[config.mk]
export PLATFORM = asap7
export DESIGN_NAME = unified_mem_arbiter
export DESIGN_NICKNAME = d
export VERILOG_FILES = /design/src/rtl/uma_pkg.sv /design/src/rtl/unified_mem_arbiter.sv
export SDC_FILE = /design/constraint.sdc
export NUM_CORES = 1
export LEC_CHECK = 0
export CAP_MARGIN = 20
export CORE_UTILIZATION = 50
export CORNER = BC
export CTS_BUF_LIST = BUFx8_ASAP7_75t_R
export DETAILED_ROUTE_END_ITERATION = 8
export DONT_BUFFER_PORTS = 1
export GPL_TIMING_DRIVEN = 0
export HOLD_SLACK_MARGIN = 2.0
export PLACE_DENSITY_LB_ADDON = 0.15
export SLEW_MARGIN = 0
export SYNTH_ARGS = -nofsm -noshare
export SYNTH_HDL_FRONTEND = slang
export SYNTH_SLANG_ARGS = --single-unit
[constraint.sdc]
# times in ps, capacitances in fF
create_clock -name clk -period 770 [get_ports clk]
set_clock_uncertainty 20 [all_clocks]
set_input_delay 38.5 -clock clk [delete_from_list [all_inputs] [get_ports clk]]
set_output_delay 38.5 -clock clk [all_outputs]
set_load 5 [all_outputs]
[src/rtl/uma_pkg.sv]
// Shared types for the unified instruction/data memory arbiter.
package uma_pkg;

  typedef enum logic [1:0] {
    UmaIdle,
    UmaBusyI,
    UmaBusyD,
    UmaResp
  } uma_state_e;

  typedef enum logic {
    UmaPortI,
    UmaPortD
  } uma_port_e;

  localparam uma_port_e UMA_RESET_LAST = UmaPortI;

endpackage

[src/rtl/unified_mem_arbiter.sv]
// Fetch/data arbiter onto one single-ported memory with req/ack handshake.
// Define UMA_FAST_RESP_EN to drop the RESP state and pass ack/rdata through.
module unified_mem_arbiter
  import uma_pkg::*;
#(
  parameter int ADDR_W = 32,
  parameter int DATA_W = 32
) (
  input  logic              clk,
  input  logic              reset,
  input  logic              if_req,
  input  logic [ADDR_W-1:0] if_addr,
  output logic [DATA_W-1:0] if_rdata,
  output logic              if_valid,
  input  logic              d_req,
  input  logic              d_we,
  input  logic [ADDR_W-1:0] d_addr,
  input  logic [DATA_W-1:0] d_wdata,
  output logic [DATA_W-1:0] d_rdata,
  output logic              d_valid,
  output logic              mem_req,
  output logic              mem_we,
  output logic [ADDR_W-1:0] mem_addr,
  output logic [DATA_W-1:0] mem_wdata,
  input  logic              mem_ack,
  input  logic [DATA_W-1:0] mem_rdata,
  output logic              stall_if,
  output logic              stall_d
);

  uma_state_e        state_q, state_d;
  uma_port_e         last_q, last_d;
  logic              mem_req_q, mem_req_d;
  logic              mem_we_q, mem_we_d;
  logic [ADDR_W-1:0] mem_addr_q, mem_addr_d;
  logic [DATA_W-1:0] mem_wdata_q, mem_wdata_d;
  logic [DATA_W-1:0] if_rdata_q, if_rdata_d;
  logic [DATA_W-1:0] d_rdata_q, d_rdata_d;
  logic              sel_data;

  // Data wins when alone, or under contention when fetch was served last.
  assign sel_data = d_req & (~if_req | (last_q == UmaPortI));

  always_comb begin
    state_d     = state_q;
    last_d      = last_q;
    mem_req_d   = mem_req_q;
    mem_we_d    = mem_we_q;
    mem_addr_d  = mem_addr_q;
    mem_wdata_d = mem_wdata_q;
    if_rdata_d  = if_rdata_q;
    d_rdata_d   = d_rdata_q;
    unique case (state_q)
      UmaIdle: begin
        if (if_req | d_req) begin
          mem_req_d = 1'b1;
          if (sel_data) begin
            state_d     = UmaBusyD;
            mem_we_d    = d_we;
            mem_addr_d  = d_addr;
            mem_wdata_d = d_wdata;
          end else begin
            state_d     = UmaBusyI;
            mem_we_d    = 1'b0;
            mem_addr_d  = if_addr;
            mem_wdata_d = '0;
          end
        end
      end
      UmaBusyI: begin
        if (mem_ack) begin
          mem_req_d  = 1'b0;
          last_d     = UmaPortI;
          if_rdata_d = mem_rdata;
`ifdef UMA_FAST_RESP_EN
          state_d    = UmaIdle;
`else
          state_d    = UmaResp;
`endif
        end
      end
      UmaBusyD: begin
        if (mem_ack) begin
          mem_req_d = 1'b0;
          last_d    = UmaPortD;
          d_rdata_d = mem_rdata;
`ifdef UMA_FAST_RESP_EN
          state_d   = UmaIdle;
`else
          state_d   = UmaResp;
`endif
        end
      end
      UmaResp: state_d = UmaIdle;
      default: state_d = UmaIdle;
    endcase
  end

  always_ff @(posedge clk or posedge reset) begin
    if (reset) begin
      state_q     <= UmaIdle;
      last_q      <= UMA_RESET_LAST;
      mem_req_q   <= 1'b0;
      mem_we_q    <= 1'b0;
      mem_addr_q  <= '0;
      mem_wdata_q <= '0;
      if_rdata_q  <= '0;
      d_rdata_q   <= '0;
    end else begin
      state_q     <= state_d;
      last_q      <= last_d;
      mem_req_q   <= mem_req_d;
      mem_we_q    <= mem_we_d;
      mem_addr_q  <= mem_addr_d;
      mem_wdata_q <= mem_wdata_d;
      if_rdata_q  <= if_rdata_d;
      d_rdata_q   <= d_rdata_d;
    end
  end

  assign mem_req   = mem_req_q;
  assign mem_we    = mem_we_q;
  assign mem_addr  = mem_addr_q;
  assign mem_wdata = mem_wdata_q;

`ifdef UMA_FAST_RESP_EN
  assign if_valid = (state_q == UmaBusyI) & mem_ack;
  assign d_valid  = (state_q == UmaBusyD) & mem_ack;
  assign if_rdata = if_valid ? mem_rdata : if_rdata_q;
  assign d_rdata  = d_valid ? mem_rdata : d_rdata_q;
`else
  // In RESP, last_q already names the port just served.
  assign if_valid = (state_q == UmaResp) & (last_q == UmaPortI);
  assign d_valid  = (state_q == UmaResp) & (last_q == UmaPortD);
  assign if_rdata = if_rdata_q;
  assign d_rdata  = d_rdata_q;
`endif

  assign stall_if = if_req & ~if_valid;
  assign stall_d  = d_req & ~d_valid;

endmodule

### Word-level counts from Yosys, hierarchy flattened

Cells that the tools add are included.

* flip-flop bits (word level): 133
* bits in latches: 0
* RAM bits: 0
* bits in read-only memories: 0
* input bits: 134
* output and inout port bits: 134
* logic and storage cells: 48
* memories: 0

* $add $sub $neg: 0
* $mul: 0
* div/mod/pow operators: 0
* order comparisons: 0
* equal/unequal tests: 7
* shift operators: 0
* multiplexer cells: 12
* bitwise gates (word level): 11
* reduce and logical (&&, ||, !) cells: 10

Operators with widths (count)
* $mux 32: 2
* $reduce_and 2->1: 4
* $mux 2: 3
* $ne 2x2->1 const B: 3
* $pmux 2 s3: 1
* $reduce_and 3->1: 2
* $and 1x1->1: 5
* $eq 2x2->1 const B: 2
* $mux 1: 4
* $not 1->1: 4
* $pmux 1 s2: 2
* $reduce_bool 2->1: 2
* $eq 2x1->1 const B: 1
* $logic_not 2->1: 1
* $ne 2x1->1 const B: 1
* $or 1x1->1: 2
* $reduce_or 2->1: 1

### Logic depth before layout (Yosys ltp)

Gate-level depths: netlist of run 1.

* depth after elaboration: 6
* mapped depth: 6

### Least setup slack after synthesis of run 1

No wires, ideal clock.

* path kind: register to output
* from: register state_q[1]
* to: output port stall_if
* arrival time: 127.1 ps
* setup slack: 584.4 ps
* stages on the path, launching flop included: 4
* path buffers: 0
* cells stage by stage: DFFASRHQNx1 INVx1 AND3x1 NOR2x1

* cells in the longest elaborated chain, start to end: 4

Ends and longest elaborated chain
* start, declared: RTL line unified_mem_arbiter.sv:31 `uma_state_e state_q, state_d;`
* start signal, assigned: RTL line unified_mem_arbiter.sv:101 `state_q <= UmaIdle;`
* start signal, assigned: RTL line unified_mem_arbiter.sv:110 `state_q <= state_d;`
* $eq 2x2->1: RTL line unified_mem_arbiter.sv:133 `assign if_valid = (state_q == UmaResp) & (last_q == UmaPortI);`
* $and 1x1->1: RTL line unified_mem_arbiter.sv:133
* via if_valid: RTL line unified_mem_arbiter.sv:14 `output logic if_valid,`
* $not 1->1: RTL line unified_mem_arbiter.sv:139 `assign stall_if = if_req & ~if_valid;`
* $and 1x1->1: RTL line unified_mem_arbiter.sv:139
* end, declared: RTL line unified_mem_arbiter.sv:27 `output logic stall_if,`

The timed path passes the listed nets, and every way through them passes these cells.

### Worst setup path in the final report of run 1

Same ends and word-level chain as after synthesis.

==> key figures, run 1 <==
Pwr
  – Peak supply drop: 3.66 mV
  – PwrDens: 12400 mW/mm^2
  – P_leak: 61.5 nW

Logic synthesis
  – Mapped Cells: 582
  – Synthesized cell area: 88.5 um^2
  – Flops & latches, synth: 133
  – Yosys cell types: 21
  – Avg Cell Area, Syn: 0.152 um^2
  – Synthesis warning total: 1
  – Seq/Total Area, Yosys: 0.570

STA
  – Smallest setup slack after layout: 523 ps
  – Fmax: 4050 MHz
  – Final Critical Period: 247 ps
  – Fin crit share: 0.321
  – RSZ-0062 raised after global routing: false
  – Endpoints failing setup: 0
  – Slew Viols, Final: 0
  – Hold WS: 3.03 ps
  – Slew HR: 0.605
  – Actual slew at the worst max-slew pin: 126 ps
  – Fin. Hold Viols: 0
  – Final TNS setup: 0 ps

Route
  – Drt initial violations: 180
  – DRT Pass-1 Iters: 4
  – Final ANT Viol Nets: 0
  – DR WL/cell: 2.14 um
  – DRC errors left: 0
  – Routed via count: 7753
  – Final wirelength: 2.59 mm
  – Vias per inst: 6.42

CTS
  – CTS buffer count: 17
  – Hold buffers post-CTS: 170
  – H-tree depth reported by CTS: 4
  – Postcts setup bufs: 0
  – CTS tree: built
  – Worst skew pair latency: 46 ps
  – Clk buf depth: 2
  – Clock sinks: 133
  – Post-CTS sizing: 0
  – Root Buffer: BUFx8
  – Clock slew seen by the registers of the worst setup and hold paths: 11 ps

Die
  – Chip width: 15.3 um
  – Core Rows: 48
  – Die Y: 15.3 um
  – Starting Density: 0.516
  – Core Area: 171 um^2
  – DIE AREA: 234 um^2
  – # IOs: 268

Cells and area
  – Post-layout util: 0.749
  – FILL cells: 759
  – Area growth from synthesis to layout: 45.1%
  – Share of cells above drive strength 1: 0.482
  – Area of the multi-input gates: 29.1 um^2
  – Finished layout cell area: 128 um^2
  – Antenna fix cells: 0
  – Nets@finish: 1233
  – Sequential Area: 50.4 um^2

GRT
  – Vias in the first global route: 6581
  – Largest net degree at the start of global routing: 47
  – Global-route wire length before repair: 3.35 mm
  – GR Overflow Total: 0
  – Gr usage total: 0.114

Setup path
  – CP arrival: 188 ps
  – Slowest cell on the critical path: DFFASRHQNx1
  – Startpoint type of the worst setup path: flop
  – Worst EP required: 712 ps
  – Max incr delay on CP: 55 ps
  – Critical path class: flop to output port
  – Max Fanout on Critical Path: 6
  – Worst setup EP type: output port
  – Worst path cell trace: INVx1, AND3x1, NOR2x1

Job
  – Maxcap violations: 0

Placement
  – HPWL Detailed: 1.60 mm
  – GPL Wtd Cong: 0.576
  – Buffers on Ports: 0
  – Dpl cell area: 97.7 um^2
  – Pre-CTS setup slack: 572 ps

Outcome
  – Status: finished clean

Hold path
  – Hold crit path type: primary input to flop
==> kinds of logic after synthesis <==
logic type      after synthesis  synth area share
compound gates              169             0.222
other cells                   1          0.000494
flops                       133             0.570
simple gates                107             0.107
buf+inv                     172             0.100
==> through the flow <==
step,cells,total power [mW]
after CTS,1013,1.50
after floorplan,714,1.12
after global routing,1207,1.63
after global placement,810,1.17
final,1207,1.59
after detailed placement,812,1.18
==> cells in the final DEF, fill, tap and decap left out, types with 2 or more instances in the layout <==
cell type,netlist,final
BUFx2,21,385
INVx1,134,136
DFFASRHQNx1,133,133
TIEHIx1,1,133
OA21x2,66,66
NAND2x1,65,65
OR2x2,34,34
AO32x1,34,34
AOI21x1,33,33
AOI22x1,32,32
BUFx8,0,19
BUFx3,15,15
INVx2,1,4
INVx3,0,4
INVx4,0,3
OAI21x1,2,2
OR3x1,2,2
AND3x1,2,2
NOR2x1,2,2
BUFx16f,0,2
==> cell usage after synthesis <==
master | n | area, um^2
AND2x4 | 1 | 0.146
AND3x1 | 2 | 0.175
AO21x1 | 1 | 0.0875
AO32x1 | 34 | 3.97
AOI21x1 | 33 | 3.85
AOI22x1 | 32 | 4.67
BUFx2 | 21 | 1.53
BUFx3 | 15 | 1.31
BUFx4f | 1 | 0.117
DFFASRHQNx1 | 133 | 50.4
INVx1 | 134 | 5.86
INVx2 | 1 | 0.0583
NAND2x1 | 65 | 5.69
NAND2x2 | 1 | 0.146
NOR2x1 | 2 | 0.175
OA211x2 | 1 | 0.117
OA21x2 | 66 | 6.74
OAI21x1 | 2 | 0.233
OR2x2 | 34 | 2.97
OR3x1 | 2 | 0.175
TIEHIx1 | 1 | 0.0437
==> state kept, by name (all words and copies together) (netlist names) <==
signal	cells
mem_req	1
last_q	1
mem_wdata	32
if_rdata	32
mem_we	1
state_q	2
mem_addr	32
d_rdata	32
==> worst max-delay path, delay by kind of cell, from the launching register on <==
family | cells | cell delay (ps)
buffers and inverters | 1 | 18
DFF | 1 | 55
and+or+nand+nor | 2 | 66
==> area by class of cell <==
type	count	share of cell area
multi-input cells	276	0.227
clock buffers	19	0.0259
repair buffers	366	0.212
well taps	96	0.0218
inverters	135	0.0463
tie cells	133	0.0453
plain buffers	37	0.0231
flip-flops and latches	133	0.393
clock inverters	12	0.00613
==> per-layer routing <==
metal	track usage	routed length, um	up-vias
M7	0	0	-
M6	0	0	0
M5	0.0507	177	0
M4	0.0539	366	183
M3	0.232	1320	740
M2	0.228	720	4072
M1	-	-	2758
==> worst paths after layout <==
kind	cells past startpoint	to	start	slack [ps]
max	3	stall_if	state_q[1]$_DFFE_PP0P_	523
min	3	mem_req$_DFFE_PP0P_	if_req	3
max reg2reg	7	mem_addr[25]$_DFFE_PP0P_	state_q[1]$_DFFE_PP0P_	537
min reg2reg	2	last_q$_DFFE_PP0P_	last_q$_DFFE_PP0P_	31
max in group asynchronous	5	d_rdata[29]$_DFFE_PP0P_	reset	662
min in group asynchronous	5	mem_wdata[8]$_DFFE_PP0P_	reset	11
==> report_power, final <==
group,internal (mW),switching [mW],total (mW)
clock network,0.117,0.0997,0.217
logic,0.338,0.511,0.849
registers,0.452,0.0720,0.524
(Power assumes the default switching activity.)
==> run 2, diff against run 1 <==
- clock period: 770 -> 230 ps (I/O delays scaled with it)
==> run 2 against run 1 <==
The run now ends with negative hold slack unresolved. First-iteration DRC count grew 22%. Clock power grew to 3.6 times the previous value. Die area is the same. Critical path depth grew 4. Critical endpoint is now if_rdata[19]$_DFFE_PP0P_. Largest power group unchanged. Critical path type is now flop to flop. Cell area grew 0.81%. Clock-buffer cell count grew 3. Hold slack lost 54 ps. Total power grew to 3.4 times the previous value. Non-clock buffer count grew 9.
==> key figures, run 2 (synthesis results as in run 1) <==
Outcome
  – Status: finished with violations
  – Failing checks: negative hold slack

Setup path
  – CP top delay family: buffers and inverters
  – Max Fanout on Critical Path: 10
  – Worst EP required: 242 ps
  – Max incr delay on CP: 55 ps
  – Top cell by count, worst path: BUFx2
  – Worst setup EP type: flop
  – CP bufs+invs: 4
  – Slowest cell on the critical path: DFFASRHQNx1
  – Startpoint type of the worst setup path: flop
  – CP arrival: 240 ps
  – Critical path class: flop to flop
  – Worst path cell trace: INVx1, OR3x1, BUFx2, OR2x2, BUFx2, OA21x2, BUFx2

Die
  – Die Y: 15.3 um
  – # IOs: 268
  – DIE AREA: 234 um^2
  – Chip width: 15.3 um
  – Core Rows: 48
  – Core Area: 171 um^2
  – Starting Density: 0.516

Route
  – DRC errors left: 0
  – M3 WL: 1.29 mm
  – Final ANT Viol Nets: 0
  – Routed wl M4: 381 um
  – Uppermost routed layer: M5
  – Vias per inst: 6.37
  – Drt initial violations: 220
  – Routed via count: 7751
  – DR WL/cell: 2.12 um
  – WL M2: 724 um
  – Final wirelength: 2.57 mm
  – DRT Pass-1 Iters: 4

CTS
  – H-tree depth reported by CTS: 4
  – Clock slew seen by the registers of the worst setup and hold paths: 11 ps
  – Postcts setup bufs: 0
  – Worst skew pair latency: 46 ps
  – Post-CTS sizing: 0
  – Clock sinks: 133
  – CTS buffer count: 17
  – CTS tree: built
  – Root Buffer: BUFx8
  – Clk buf depth: 2

Placement
  – GPL Wtd Cong: 0.576
  – HPWL Detailed: 1.59 mm
  – Pre-CTS setup slack: 31.4 ps
  – Dpl cell area: 97.7 um^2
  – Buffers on Ports: 0
  – Cells after DPL: 812

STA
  – Fin. Hold Viols: 95
  – Smallest setup slack after layout: 2.44 ps
  – Hold WS: -51.3 ps
  – Fin crit share: 0.989
  – Slew HR: 0.502
  – Fmax: 4390 MHz
  – Slew Viols, Final: 0
  – Actual slew at the worst max-slew pin: 159 ps
  – Final Critical Period: 228 ps
  – Endpoints failing setup: 0

Cells and area
  – Antenna fix cells: 0
  – Nets@finish: 1242
  – Final Non-Filler Cells: 1216
  – Post-layout util: 0.755
  – Commonest non-fill, non-tap cells in the layout: BUFx2, INVx1, DFFASRHQNx1, TIEHIx1, OA21x2
  – Area of the multi-input gates: 29.1 um^2
  – Share of cells above drive strength 1: 0.488
  – Sequential Area: 50.4 um^2
  – FILL cells: 727
  – Commonest non-fill, non-tap cell in the layout: BUFx2
  – Finished layout cell area: 129 um^2
  – Area growth from synthesis to layout: 46.3%

Job
  – Maxcap violations: 0

GRT
  – Vias in the first global route: 6629
  – Global-route wire length before repair: 3.37 mm
  – Gr usage total: 0.115
  – GR Overflow Total: 0
  – Largest net degree at the start of global routing: 55

Pwr
  – Peak supply drop: 11.2 mV
  – P_leak: 63.2 nW
  – PwrDens: 41300 mW/mm^2

Hold path
  – Hold crit path type: primary input to flop
-- run 2: cell type report --
class | instances | area share
Buffer | 37 | 0.0229
Clock buffer | 22 | 0.0297
Clock inverter | 9 | 0.00496
Inverter | 135 | 0.0460
Multi-Input combinational cell | 276 | 0.225
Sequential cell | 133 | 0.390
Tap cell | 96 | 0.0216
Tie cell | 133 | 0.0450
Timing Repair Buffer | 375 | 0.215
-- run 2: per-stage QoR --
| step | setup TNS [ps] | power [mW] |
|---|---|---|
| global route | -1.95 | 5.49 |
| floorplan | 0 | 3.73 |
| CTS | 0 | 5.04 |
| detailed placement | 0 | 3.95 |
| global placement | 0 | 3.93 |
| finish | 0 | 5.34 |
-- run 2: what timing repair did --
item,in CTS,in global routing
hold endpoints to repair,218,206
hold buffers,170,203
endpoints found under the setup margin,0,0
-- run 2: power by group --
| group | internal (mW) | total, mW | switching, mW |
|---|---|---|---|
| logic | 1.11 | 2.81 | 1.70 |
| clock network | 0.446 | 0.782 | 0.336 |
| registers | 1.51 | 1.75 | 0.238 |
| total | 3.07 | 5.34 | 2.28 |
-- run 2: final timing paths --
kind                       slack [ps]                      from                        end  cells past startpoint
max                                 2    state_q[1]$_DFFE_PP0P_   if_rdata[19]$_DFFE_PP0P_                      7
min                               -51               if_addr[29]   mem_addr[29]$_DFFE_PP0P_                      2
max reg2reg                         2    state_q[1]$_DFFE_PP0P_   if_rdata[19]$_DFFE_PP0P_                      7
min reg2reg                        18  mem_addr[28]$_DFFE_PP0P_   mem_addr[28]$_DFFE_PP0P_                      1
max in group asynchronous         123                     reset    d_rdata[13]$_DFFE_PP0P_                      6
min in group asynchronous          15                     reset  mem_wdata[10]$_DFFE_PP0P_                      7
-- run 2: layer usage --
metal	vias to the layer above	track usage
M1	2776	-
M3	733	0.233
M5	0	0.0504
M7	-	0
M6	0	0
M2	4059	0.227
M4	183	0.0566
==> run 3, diff against run 2 <==
--- a/constraint.sdc
+++ b/constraint.sdc
@@ -5,2 +5,2 @@
 set_output_delay 11.5 -clock clk [all_outputs]
-set_load 5 [all_outputs]
+set_load 0.5 [all_outputs]
==> run 3 against run 2 <==
The flow still finishes with violations (negative hold slack). Setup slack improved by 1.2 ps. Hold slack improved by 0.13 ps. Clock power about the same. Global-route usage unchanged. Non-clock buffer count unchanged. Cell area unchanged. First-iteration DRC count decreased by 7.7%.
==> key figures, run 3 (synthesis results as in run 1) <==
CTS
  – Worst skew pair latency: 46 ps
  – Clock slew seen by the registers of the worst setup and hold paths: 11 ps
  – Post-CTS sizing: 0
  – CTS tree: built
  – CTS buffer count: 17
  – Root Buffer: BUFx8
  – H-tree depth reported by CTS: 4
  – Clock sinks: 133
  – Clk buf depth: 2

Setup path
  – Worst EP required: 243 ps
  – R2r worst-path depth: 7
  – Critical path class: flop to flop
  – R2R Path End: if_rdata[19]$_DFFE_PP0P_
  – Top cell by count, worst path: BUFx2
  – Worst setup EP type: flop
  – Startpoint type of the worst setup path: flop
  – Max incr delay on CP: 55 ps
  – Reg2reg setup slack: 4 ps
  – Max Fanout on Critical Path: 10
  – Slowest cell on the critical path: DFFASRHQNx1
  – Worst path cell trace: INVx1, OR3x1, BUFx2, OR2x2, BUFx2, OA21x2, BUFx2
  – CP arrival: 239 ps
  – Reg-to-Reg Start: state_q[1]$_DFFE_PP0P_

Hold path
  – Hold_sp: if_addr[20]
  – Hold crit path type: primary input to flop
  – Hold Crit Depth: 2
  – Hold Path End: mem_addr[20]$_DFFE_PP0P_

Die
  – Chip width: 15.3 um
  – Starting Density: 0.516
  – Die Y: 15.3 um
  – Core Area: 171 um^2
  – Core Rows: 48
  – DIE AREA: 234 um^2
  – # IOs: 268

Pwr
  – Combinational share of power: 0.455
  – Internal: 3.06 mW
  – P_leak: 63.2 nW
  – P_sw: 1.59 mW
  – Peak supply drop: 10.6 mV
  – Clk pwr share: 0.168
  – Sw frac: 0.341
  – PwrDens: 35900 mW/mm^2
  – Sequential share of power: 0.377

Route
  – Vias per inst: 6.37
  – Routed via count: 7749
  – DRC errors left: 0
  – Drt initial violations: 203
  – Final wirelength: 2.57 mm
  – Final ANT Viol Nets: 0
  – DR WL/cell: 2.12 um
  – DRT Pass-1 Iters: 4

STA
  – Slew HR: 0.502
  – Endpoints failing setup: 0
  – Smallest setup slack after layout: 3.65 ps
  – Fin crit share: 0.984
  – Fin. Hold Viols: 95
  – Slew Viols, Final: 0
  – Fmax: 4420 MHz
  – Hold WS: -51.1 ps
  – Final Critical Period: 226 ps
  – Final TNS setup: 0 ps
  – Actual slew at the worst max-slew pin: 159 ps

Job
  – Maxcap violations: 0

Outcome
  – Status: finished with violations
  – Failing checks: negative hold slack

GRT
  – GR Overflow Total: 0
  – Gr usage total: 0.115
  – Global-route wire length before repair: 3.37 mm
  – Largest net degree at the start of global routing: 55
  – Vias in the first global route: 6629

Placement
  – Buffers on Ports: 0
  – HPWL Detailed: 1.59 mm
  – Pre-CTS setup slack: 31.4 ps
  – GPL Wtd Cong: 0.576

Cells and area
  – Commonest non-fill, non-tap cells in the layout: BUFx2, INVx1, DFFASRHQNx1, TIEHIx1, OA21x2
  – Area of the multi-input gates: 29.1 um^2
  – Area growth from synthesis to layout: 46.3%
  – Antenna fix cells: 0
  – Post-layout util: 0.755
  – Commonest non-fill, non-tap cell in the layout: BUFx2
  – FILL cells: 727
  – Share of cells above drive strength 1: 0.488
  – Nets@finish: 1242
  – Sequential Area: 50.4 um^2
-- run 3: cell counts in the layout (fill, tap and decap cells not counted) --
Identical to the previous run, type by type.
-- run 3: metal layers --
layer / up-vias / part of all wire / routed length [um] / track usage
M6: 0 / 0 / 0 / 0
M3: 728 / 0.50 / 1290 / 0.233
M1: 2776 / - / - / -
M5: 0 / 0.068 / 175 / 0.0504
M4: 185 / 0.15 / 380 / 0.0566
M2: 4060 / 0.28 / 721 / 0.227
M7: - / 0 / 0 / 0
-- run 3: per-stage QoR --
| step | hold slack [ps] | total power [mW] | cell area, um^2 | cells |
|---|---|---|---|---|
| 4_1_cts | -53.2 | 4.34 | 115 | 1013 |
| 2_1_floorplan | -3.96 | 3.03 | 94.3 | 714 |
| 3_5_place_dp | -3.67 | 3.25 | 97.7 | 812 |
| 5_1_grt | -53.6 | 4.79 | 129 | 1216 |
| 6_report | -51.1 | 4.65 | 129 | 1216 |
| 3_3_place_gp | -3.75 | 3.23 | 97.1 | 810 |
-- run 3: worst max-delay path: cells and delay by family, from the launching register on --
kind	cells	cell delay (ps)
flops	1	55
simple gates	2	45
compound gates	1	15
buf+inv	4	73
-- run 3: worst max-delay path by stage --
| stage | startpoint | end | slack [ps] | cells after the start |
|---|---|---|---|---|
| 4_1_cts | state_q[1]$_DFFE_PP0P_ | mem_addr[21]$_DFFE_PP0P_ | 17 | 6 |
| 3_3_place_gp | state_q[1]$_DFFE_PP0P_ | mem_addr[24]$_DFFE_PP0P_ | 33 | 5 |
| 2_1_floorplan | state_q[0]$_DFFE_PP0P_ | state_q[0]$_DFFE_PP0P_ | 48 | 5 |
| 3_5_place_dp | state_q[1]$_DFFE_PP0P_ | mem_addr[25]$_DFFE_PP0P_ | 31 | 5 |
| 6_report | state_q[1]$_DFFE_PP0P_ | if_rdata[19]$_DFFE_PP0P_ | 4 | 7 |
| 5_1_grt | state_q[1]$_DFFE_PP0P_ | if_rdata[19]$_DFFE_PP0P_ | -1 | 7 |
-- run 3: timing repair --
| action | CTS | global route |
|---|---|---|
| hold endpoints to repair | 218 | 206 |
| hold buffers | 170 | 203 |
| setup buffers | 0 | 0 |
-- run 3: area by class of cell --
class                   count  share of cell area
flip-flops and latches    133               0.390
tie cells                 133              0.0450
clock inverters             9             0.00496
multi-input cells         276               0.225
clock buffers              22              0.0297
repair buffers            375               0.215
inverters                 135              0.0460
well taps                  96              0.0216
plain buffers              37              0.0229
-- run 3: power groups by stage --
stage / logic [mW] / clock network (mW) / registers, mW
floorplan: 1.29 / 0 / 1.74
global placement: 1.47 / 0 / 1.76
detailed placement: 1.49 / 0 / 1.76
CTS: 1.81 / 0.785 / 1.74
global route: 2.21 / 0.812 / 1.77
finish: 2.11 / 0.782 / 1.75
